File: config.mk
export PLATFORM = asap7
export DESIGN_NAME = data_unpacker
export DESIGN_NICKNAME = d
export VERILOG_FILES = /design/src/rtl/pack_pkg.sv /design/src/rtl/data_unpacker.sv
export SDC_FILE = /design/constraint.sdc
export NUM_CORES = 1
export LEC_CHECK = 0
export BUFFER_PORTS_ARGS = -buffer_cell BUFx2_ASAP7_75t_R
export CELL_PAD_IN_SITES_DETAIL_PLACEMENT = 0
export CELL_PAD_IN_SITES_GLOBAL_PLACEMENT = 1
export CORE_MARGIN = 1.5
export CORE_UTILIZATION = 44
export CORNER = BC
export CTS_CLUSTER_DIAMETER = 10
export DETAILED_ROUTE_END_ITERATION = 6
export GPL_TIMING_DRIVEN = 0
export PLACE_DENSITY_LB_ADDON = 0.15
export SKIP_CTS_REPAIR_TIMING = 1
export SLEW_MARGIN = 15
export SYNTH_ARGS = -nofsm -noshare
export SYNTH_HDL_FRONTEND = slang
export SYNTH_SLANG_ARGS = --single-unit
File: constraint.sdc
# times in ps, capacitances in fF
create_clock -name clk -period 240 [get_ports clk]
set_clock_uncertainty 20 [all_clocks]
set_input_delay 24 -clock clk [delete_from_list [all_inputs] [get_ports clk]]
set_output_delay 24 -clock clk [all_outputs]
set_load 1 [all_outputs]
File: src/rtl/pack_pkg.sv
`default_nettype none
// ============================================================================
//  Module   : pack_pkg
//  Brief    : Shared widths and types for the 16<->128 packer/unpacker pair.
//  Revision : 1.0  initial release
// ============================================================================
package pack_pkg;

  localparam int WORD_W = 16;
  localparam int LINE_W = 128;
  localparam int LANES  = LINE_W / WORD_W;

  typedef enum logic {
    IDLE  = 1'b0,
    SHIFT = 1'b1
  } unpack_state_t;

  typedef logic [$clog2(LANES)-1:0] lane_t;

endpackage : pack_pkg
`default_nettype wire

File: src/rtl/data_unpacker.sv
`default_nettype none
// ============================================================================
//  Module   : data_unpacker
//  Brief    : Splits a 128-bit line into eight 16-bit words, lowest lane
//             first, and writes them into a FIFO with full back-pressure.
//  Revision : 1.0  initial release
// ============================================================================
module data_unpacker #(
  parameter int LINE_W = pack_pkg::LINE_W,
  parameter int WORD_W = pack_pkg::WORD_W,
  parameter int LANES  = LINE_W / WORD_W
) (
  input  logic              clk,
  input  logic              rst_n,
  input  logic              in_valid,
  input  logic [LINE_W-1:0] in_data,
  output logic              in_ready,
  input  logic              full,
  output logic              wr_en,
  output logic [WORD_W-1:0] wr_data,
  output logic              last,
  output logic              busy
);

  import pack_pkg::*;

  localparam int                 LANE_W    = $clog2(LANES);
  localparam logic [LANE_W-1:0]  LAST_LANE = LANE_W'(LANES - 1);

  unpack_state_t     state_q, state_d;
  logic [LANE_W-1:0] lane_q,  lane_d;
  logic [LINE_W-1:0] line_q,  line_d;

  logic [WORD_W-1:0] lane_word;

  // Lane select from the held line; only registered state feeds the outputs.
  always_comb begin
    lane_word = line_q[int'(lane_q)*WORD_W +: WORD_W];
  end

  // Next-state and handshake logic; everything is forced quiet during reset.
  always_comb begin
    state_d  = state_q;
    lane_d   = lane_q;
    line_d   = line_q;
    in_ready = 1'b0;
    wr_en    = 1'b0;
    last     = 1'b0;
    wr_data  = '0;
    busy     = 1'b0;
    if (rst_n) begin
      unique case (state_q)
        IDLE: begin
          in_ready = 1'b1;
          if (in_valid) begin
            line_d  = in_data;
            lane_d  = '0;
            state_d = SHIFT;
          end
        end
        SHIFT: begin
          busy    = 1'b1;
          wr_data = lane_word;
          wr_en   = !full;
          if (!full) begin
            if (lane_q == LAST_LANE) begin
              // Last write frees the line register in the same cycle, so a
              // waiting line loads with no bubble between lines.
              last     = 1'b1;
              in_ready = 1'b1;
              if (in_valid) begin
                line_d = in_data;
                lane_d = '0;
              end else begin
                state_d = IDLE;
              end
            end else begin
              lane_d = lane_q + 1'b1;
            end
          end
        end
        default: state_d = IDLE;
      endcase
    end
  end

  // State, lane counter and line register with synchronous active-low reset.
  always_ff @(posedge clk) begin
    if (!rst_n) begin
      state_q <= IDLE;
      lane_q  <= '0;
      line_q  <= '0;
    end else begin
      state_q <= state_d;
      lane_q  <= lane_d;
      line_q  <= line_d;
    end
  end

endmodule : data_unpacker
`default_nettype wire
==> results of run 1 <==
layout make-up:
cell class,instances,area [sq um],area share (%)
multi-input combinational,456,46.39,36.27
inverter,23,1.064,0.8322
clock inverter,7,0.6124,0.4788
sequential,132,38.51,30.11
clock buffer,25,5.293,4.138
tap,106,3.091,2.417
timing repair buffer,356,26.10,20.41
buffer,67,6.838,5.347
synth_stat cells:
cell / n
XOR2x2: 1
INVx1: 23
AO21x1: 49
OA21x2: 5
AO32x1: 2
DFFHQNx1: 132
AND3x1: 2
OR4x1: 1
BUFx6f: 16
OA211x2: 160
NOR2x1: 2
BUFx3: 14
BUFx2: 37
AO21x2: 1
OAI21x1: 17
NAND2x1: 144
OR3x1: 2
AND2x2: 54
AOI22x1: 16
power by group through the flow:
stage	combinational, mW	clock, mW	sequential, mW
2_1_floorplan	0.330	0	0.979
3_3_place_gp	0.419	0	0.987
3_5_place_dp	0.423	0	0.987
4_1_cts	0.425	1.01	0.965
5_1_grt	0.536	1.04	0.967
6_report	0.516	1.00	0.965
cells in the final DEF (no fill, tap or decap), drive strengths merged:
master	n
BUF	448
OA211	160
NAND2	144
DFFHQN	132
AND2	54
AO21	50
INV	30
OAI21	17
AOI22	16
OA21	5
AND3	2
OR3	2
AO32	2
NOR2	2
OR4	1
XOR2	1
cells by family (layout without fill, tap and decap cells):
logic type	Yosys count	count (layout)	share of synthesized area [%]
AOI/OAI and AO/OA	250	250	30.56
xor gates and xnor gates	1	1	0.1744
buffers and inverters	90	478	7.895
DFF	132	132	41.85
and+or+nand+nor	205	205	19.51
per-layer routing:
metal  track usage, %  routed length (microns)  vias to the layer above
M7                  0                        0                        -
M6                  0                        0                        0
M5              3.508                      141                        2
M4              3.632                      277                      114
M3              18.31                     1212                      491
M2              22.62                      987                     4287
M1                  -                        -                     3141
flip-flops by register name, indices dropped and copies added, names as in the netlist:
name	count
line_q	128
lane_q	3
state_q	1
critical path: cells and delay by family, from the launching register on:
family / cells / cell delay (ps)
AOI/OAI and AO/OA: 3 / 56
buffers and inverters: 3 / 54
DFF: 1 / 41
and+or+nand+nor: 1 / 18
worst paths after layout:
check / startpoint / endpoint / slack [ps]
max: lane_q[0] / wr_data[1] / -37
min: in_data[25] / line_q[25] / -38
max reg2reg: lane_q[0] / line_q[7] / 18
min reg2reg: line_q[70] / line_q[70] / 36
stage by stage:
step	total power [mW]	utilization, %	instance area [sq um]	setup slack (ps)
2_1_floorplan	1.309	-	91.97	40.50
3_3_place_gp	1.406	51.37	106.0	3.606
3_5_place_dp	1.410	51.37	106.0	2.046
4_1_cts	2.400	54.24	111.9	-64.94
5_1_grt	2.541	61.99	127.9	-45.10
6_report	2.485	61.99	127.9	-36.61
==> reports/results.ini, run 1 <==
[cts]
clock-root-buffer=BUFx4
cts_buffers=17
h-tree-depth=4
cts_buffer_depth=2
clk_latency_ps=61
cts_tree=done
cts.sink_count=132
clk_pin_slew_ps=12

[route]
num_vias=8035
wl_per_cell_microns=2.234
antenna_left=0
drt_wl_total_microns=2618
drc_errors=0
viasPerCell=6.856
drt_iter0_markers=147
drtPass1Iterations=6

[finish]
final.fill_count=1111
stdcell_count=1172
fin_nets=1185
area_growth_syn_to_layout_pct=39.06
antenna_cells=0
drive_gt1_share_pct=63.79

[sta]
finalSetupViolations=16
tightest_slew_ps=46.10
slew_headroom_pct=85.59
finalSetupTns_ps=-563.8
timing.hold.ws_ps=-38.30
maxSlewViolCount=0
post-route-period-util_pct=115.3
max_freq_ghz=3.615
setup_slack_ps=-36.61
finalCriticalPeriod_ps=276.6
finalHoldViolCount=127
rsz0062_at_grt=yes

[logic_synthesis]
synth_top_cell_area_share_pct=41.85
synth_fp_nets=810
ys_ff_latch=132
yosysUniqueCellTypes=19
ys_top_cells_by_area=DFFHQNx1 (42%), OA211x2 (20%), NAND2x1 (14%)
yosysTopAreaCell=DFFHQNx1
synth_seq_area_share_pct=41.85
syn_area_per_cell_sq_um=0.1357
yosysWarnings=1
syn-cell-area_sq_um=91.97
synthCells=678

[critical_path]
rr_worst_depth=8
cp.required_ps=196
crit_path_start_kind=register
slowest_delay_ps=41
arrival_ps=233
path_max_fanout=10
cp_slowest_cell=DFFHQNx1
crit_path_end_kind=primary output
critical_path.cell_chain=BUFx6f > BUFx3 > AND2x2 > AO21x1 > AOI22x1 > OA211x2 > BUFx2
path_class=register to primary output

[grt]
grt_pass1_wl_microns=3741
overflow=0
grt_start_max_net_pins=17
grt_pass1_vias=6846
grt_usage_pct=9.801

[place]
place_inst=934
gp_congestion=0.6347
hpwl_microns=1939
io_buffers=150

[worst_hold_path]
holdCritPathClass=primary input to register
whs_path_depth=2

[power_and_ir_drop]
power_density_nw_per_um2=19430
pwr-share-comb_pct=20.7
p_leak_nw=86.03
swShare_pct=25.17
clockPowerShare_pct=40.4
worst_ir_drop_vdd_uv=7764
p_sw_mw=0.6254
p_seq_share_pct=38.8
intPower_mw=1.860

[floorplan]
core_sq_um=206.3
fp.dieW_microns=17.46
start_util_pct=44.58
io_pins=152
fp.dieArea_sq_um=304.7
fp-row-count=53
die_y_microns=17.46

[outcome]
outcome=complete, but fails checks
violations=negative hold slack, negative setup slack

[job]
cap_violations=0

Note: power is estimated with default switching activity, not from simulation.
==> run 2, diff against run 1 <==
--- a/config.mk
+++ b/config.mk
@@ -14,9 +14,9 @@
 export CTS_CLUSTER_DIAMETER = 10
 export DETAILED_ROUTE_END_ITERATION = 6
 export GPL_TIMING_DRIVEN = 0
-export PLACE_DENSITY_LB_ADDON = 0.15
+export PLACE_DENSITY_LB_ADDON = 0.1
 export SKIP_CTS_REPAIR_TIMING = 1
-export SLEW_MARGIN = 15
+export SLEW_MARGIN = 20
 export SYNTH_ARGS = -nofsm -noshare
 export SYNTH_HDL_FRONTEND = slang
 export SYNTH_SLANG_ARGS = --single-unit
==> reports/results.ini, run 2 (synthesized netlist as in run 1, its figures left out) <==
[floorplan]
io_pins=152
fp-row-count=53
fp.dieArea_sq_um=304.7
fp.dieW_microns=17.46
die_y_microns=17.46
start_util_pct=44.58
core_sq_um=206.3

[sta]
rsz0062_at_grt=yes
finalHoldViolCount=128
finalCriticalPeriod_ps=283.6
tightest_slew_ps=47.59
post-route-period-util_pct=118.2
finalSetupTns_ps=-672.7
finalSetupViolations=18
timing.hold.ws_ps=-37.49
max_freq_ghz=3.526
setup_slack_ps=-43.64
maxSlewViolCount=0
slew_headroom_pct=85.13

[critical_path]
critical_path.cell_chain=BUFx6f > BUFx6f > AND2x2 > AO21x1 > AOI22x1 > OA211x2 > BUFx2
cp.required_ps=196
cp_slowest_cell=DFFHQNx1
crit_path_start_kind=register
path_class=register to primary output
crit_path_frequent_cell=BUFx6f
rr_startpoint=state_q
worst_r2r_endpoint=line_q[118]
crit_path_end_kind=primary output
worst-r2r-setup-slack_ps=21
slowest_delay_ps=48
rr_worst_depth=8
path_max_fanout=10
arrival_ps=240

[route]
drt_iter0_markers=198
drtPass1Iterations=4
antenna_left=0
wl_per_cell_microns=2.277
num_vias=8136
drc_errors=0
drt_wl_total_microns=2657
viasPerCell=6.972

[worst_hold_path]
whs_path_depth=2
holdCritPathClass=primary input to register
min_to=line_q[3]
worstHoldStart=in_data[3]

[place]
io_buffers=150
place_area_sq_um=106.0
gp_congestion=0.6174
hpwl_microns=1954

[outcome]
outcome=complete, but fails checks
violations=negative hold slack, negative setup slack

[finish]
antenna_cells=0
largest_reg_flops=128
fin_area_sq_um=127.3
reg_top3=line_q x128, lane_q x3, state_q x1
fin_nets=1181
area_growth_syn_to_layout_pct=38.39
final_common_cell=BUFx2
drive_gt1_share_pct=63.62
final.fill_count=1146
final_cell_mix=BUFx2 (362), OA211x2 (160), NAND2x1 (144)
largest_register=line_q
fin_util_pct=61.69

[grt]
grt_start_max_net_pins=17
overflow=0
grt_pass1_wl_microns=3738
grt_pass1_vias=6829
grt_usage_pct=9.817

[cts]
clock-root-buffer=BUFx4
cts.sink_count=132
clk_pin_slew_ps=12
cts_buffers=17
cts_tree=done
cts_buffer_depth=2
clk_latency_ps=61
h-tree-depth=4

[power_and_ir_drop]
worst_ir_drop_vdd_uv=6866
power_mw=2.375
p_leak_nw=86.04
power_density_nw_per_um2=18660

[job]
cap_violations=0

## run 2: changes by cell type in the layout (fill, tap and decap cells not counted)
cell,before,now
BUFx24,2,1
BUFx12,3,1
INVx3,6,7
BUFx2,367,362
INVx6,1,0
INVx4,0,1
BUFx3,30,25
BUFx4f,11,7
INVx5,2,4
BUFx6f,18,27
## run 2: worst max-delay path by stage
stage | startpoint | to | cells past startpoint
2_1_floorplan | lane_q[1] | wr_data[10] | 5
3_5_place_dp | lane_q[0] | wr_data[1] | 7
5_1_grt | lane_q[0] | wr_data[1] | 7
6_report | lane_q[0] | wr_data[4] | 7
3_3_place_gp | lane_q[0] | wr_data[3] | 7
4_1_cts | lane_q[0] | wr_data[1] | 7
## run 2: final cells by class
type                       instances  area (sq um)  area share (%)
clock inverter                    10        0.8456          0.6644
sequential                       132         38.51           30.25
inverter                          23         1.079          0.8477
tap                              106         3.091           2.428
multi-input combinational        456         46.39           36.45
timing repair buffer             352         25.91           20.36
buffer                            67         7.188           5.647
clock buffer                      21         4.272           3.356
## run 2: per-stage QoR
stage	setup WS, ps	cells
after global routing	-49.86	1167
final	-43.64	1167
after floorplan	40.50	678
after CTS	-65.29	965
after detailed placement	1.725	934
after global placement	3.374	934
## run 2: power breakdown
| group | leakage (nW) | internal, mW | total, mW | switching [mW] |
|---|---|---|---|---|
| logic | 60.0 | 0.313 | 0.520 | 0.207 |
| clock network | 4.69 | 0.521 | 0.891 | 0.370 |
| registers | 21.3 | 0.913 | 0.965 | 0.0515 |
## run 2: critical path: cells and delay by family, from the launching register on
kind / cells / cell delay, ps
buffers and inverters: 3 / 54
AOI/OAI and AO/OA: 3 / 57
DFF: 1 / 48
and+or+nand+nor: 1 / 16
## run 2: per-layer routing
layer  vias up  wire (microns)  GRT usage (%)
M5           0             111          2.912
M3         522            1280          18.86
M4         105             284          3.542
M7           -               0              0
M1        3132               -              -
M2        4377             980          22.65
M6           0               0              0
==> run 3, diff against run 2 <==
--- a/config.mk
+++ b/config.mk
@@ -15,6 +15,7 @@
 export DETAILED_ROUTE_END_ITERATION = 6
 export GPL_TIMING_DRIVEN = 0
 export PLACE_DENSITY_LB_ADDON = 0.1
+export SETUP_SLACK_MARGIN = 10.0
 export SKIP_CTS_REPAIR_TIMING = 1
 export SLEW_MARGIN = 20
 export SYNTH_ARGS = -nofsm -noshare
==> reports/results.ini, run 3 (synthesized netlist as in run 1, its figures left out) <==
[grt]
grtUsagem4_pct=3.542
grt_pass1_wl_microns=3738
grt_usage_pct=9.817
m2_usage_pct=22.65
grt_pass1_vias=6829
grt_busiest_layer=M2
overflow=0
grt_start_max_net_pins=17
grt_use_m3_pct=18.86

[cts]
clk_pin_slew_ps=12
cts_buffer_depth=2
cts.sink_count=132
cts_buffers=17
h-tree-depth=4
clk_latency_ps=61
clock-root-buffer=BUFx4
cts_tree=done

[power_and_ir_drop]
p_seq_share_pct=40.6
intPower_mw=1.747
clockPowerShare_pct=37.5
power_density_nw_per_um2=18670
p_sw_mw=0.6294
worst_ir_drop_vdd_uv=6872
power_mw=2.377
swShare_pct=26.48
pwr-share-comb_pct=21.9
p_leak_nw=86.09

[place]
hpwl_microns=1954
place_ws_ps=1.725
place_area_sq_um=106.0
gp_congestion=0.6174
io_buffers=150

[outcome]
violations=negative hold slack, negative setup slack
outcome=complete, but fails checks

[worst_hold_path]
min_to=line_q[25]
worstHoldStart=in_data[25]
holdCritPathClass=primary input to register
whs_path_depth=2

[route]
drtPass1Iterations=4
viasPerCell=6.881
drt_wl_total_microns=2658
drc_errors=0
antenna_left=0
wl_per_cell_microns=2.278
num_vias=8030
drt_iter0_markers=193

[sta]
timing.hold.ws_ps=-37.77
finalSetupViolations=18
finalSetupTns_ps=-679.4
post-route-period-util_pct=118.5
tightest_slew_ps=46.23
maxSlewViolCount=0
finalHoldViolCount=129
rsz0062_at_grt=yes
slew_headroom_pct=85.55
setup_slack_ps=-44.36
max_freq_ghz=3.517
finalCriticalPeriod_ps=284.4

[critical_path]
rr_worst_depth=8
arrival_ps=240
worst-r2r-setup-slack_ps=21
worst_r2r_endpoint=line_q[112]
crit_path_end_kind=primary output
path_max_fanout=10
crit_path_start_kind=register
path_class=register to primary output
cp.required_ps=196
rr_startpoint=state_q

[finish]
antenna_cells=0
fin_nets=1181
area_growth_syn_to_layout_pct=38.43
drive_gt1_share_pct=63.62
reg_top3=line_q x128, lane_q x3, state_q x1
final_common_cell=BUFx2
largest_register=line_q
largest_reg_flops=128
final_cell_mix=BUFx2 (362), OA211x2 (160), NAND2x1 (144)
fin_area_sq_um=127.3

[floorplan]
die_y_microns=17.46
start_util_pct=44.58
fp-row-count=53
core_sq_um=206.3
io_pins=152
fp.dieArea_sq_um=304.7
fp.dieW_microns=17.46

[job]
cap_violations=0

==> run 3: cell type report <==
cell class / instances / area (sq um)
repair buffers: 352 / 25.91
well taps: 106 / 3.091
multi-input cells: 456 / 46.39
fillers: 1148 / 79.01
plain buffers: 67 / 7.217
clock buffers: 21 / 4.272
flip-flops and latches: 132 / 38.51
inverters: 23 / 1.079
clock inverters: 10 / 0.8456
==> run 3: how the worst max path moves through the flow <==
stage                   start     endpoint  cells after the start
finish              lane_q[0]   wr_data[4]                      7
global route        lane_q[0]   wr_data[1]                      7
CTS                 lane_q[0]   wr_data[1]                      7
detailed placement  lane_q[0]   wr_data[1]                      7
global placement    lane_q[0]   wr_data[3]                      7
floorplan           lane_q[1]  wr_data[10]                      5
==> run 3: routing by layer <==
metal / wire [microns] / share of wire, % / up-vias
M5: 110 / 4.1 / 0
M2: 995 / 37 / 4306
M6: 0 / 0 / 0
M1: - / - / 3132
M7: 0 / 0 / -
M3: 1279 / 48 / 488
M4: 272 / 10 / 104
==> run 3: worst max-delay path: stages, from the launching register on <==
cell and delay, ps:
DFFHQNx1 48, BUFx6f 22, BUFx6f 17, AND2x2 16
AO21x1 19, AOI22x1 15, OA211x2 23, BUFx2 14
==> run 3: metrics by stage <==
| stage | utilization (%) | std cells |
|---|---|---|
| after floorplan | - | 678 |
| after global placement | 51.37 | 934 |
| after detailed placement | 51.37 | 934 |
| after CTS | 53.85 | 965 |
| after global routing | 61.71 | 1167 |
| final | 61.71 | 1167 |
==> run 3: power by group through the flow <==
stage,Sequential (mW),Combinational (mW),Clock (mW)
3_3_place_gp,0.987,0.421,0
4_1_cts,0.964,0.427,0.893
6_report,0.965,0.520,0.892
5_1_grt,0.967,0.540,0.920
2_1_floorplan,0.979,0.330,0
3_5_place_dp,0.986,0.425,0
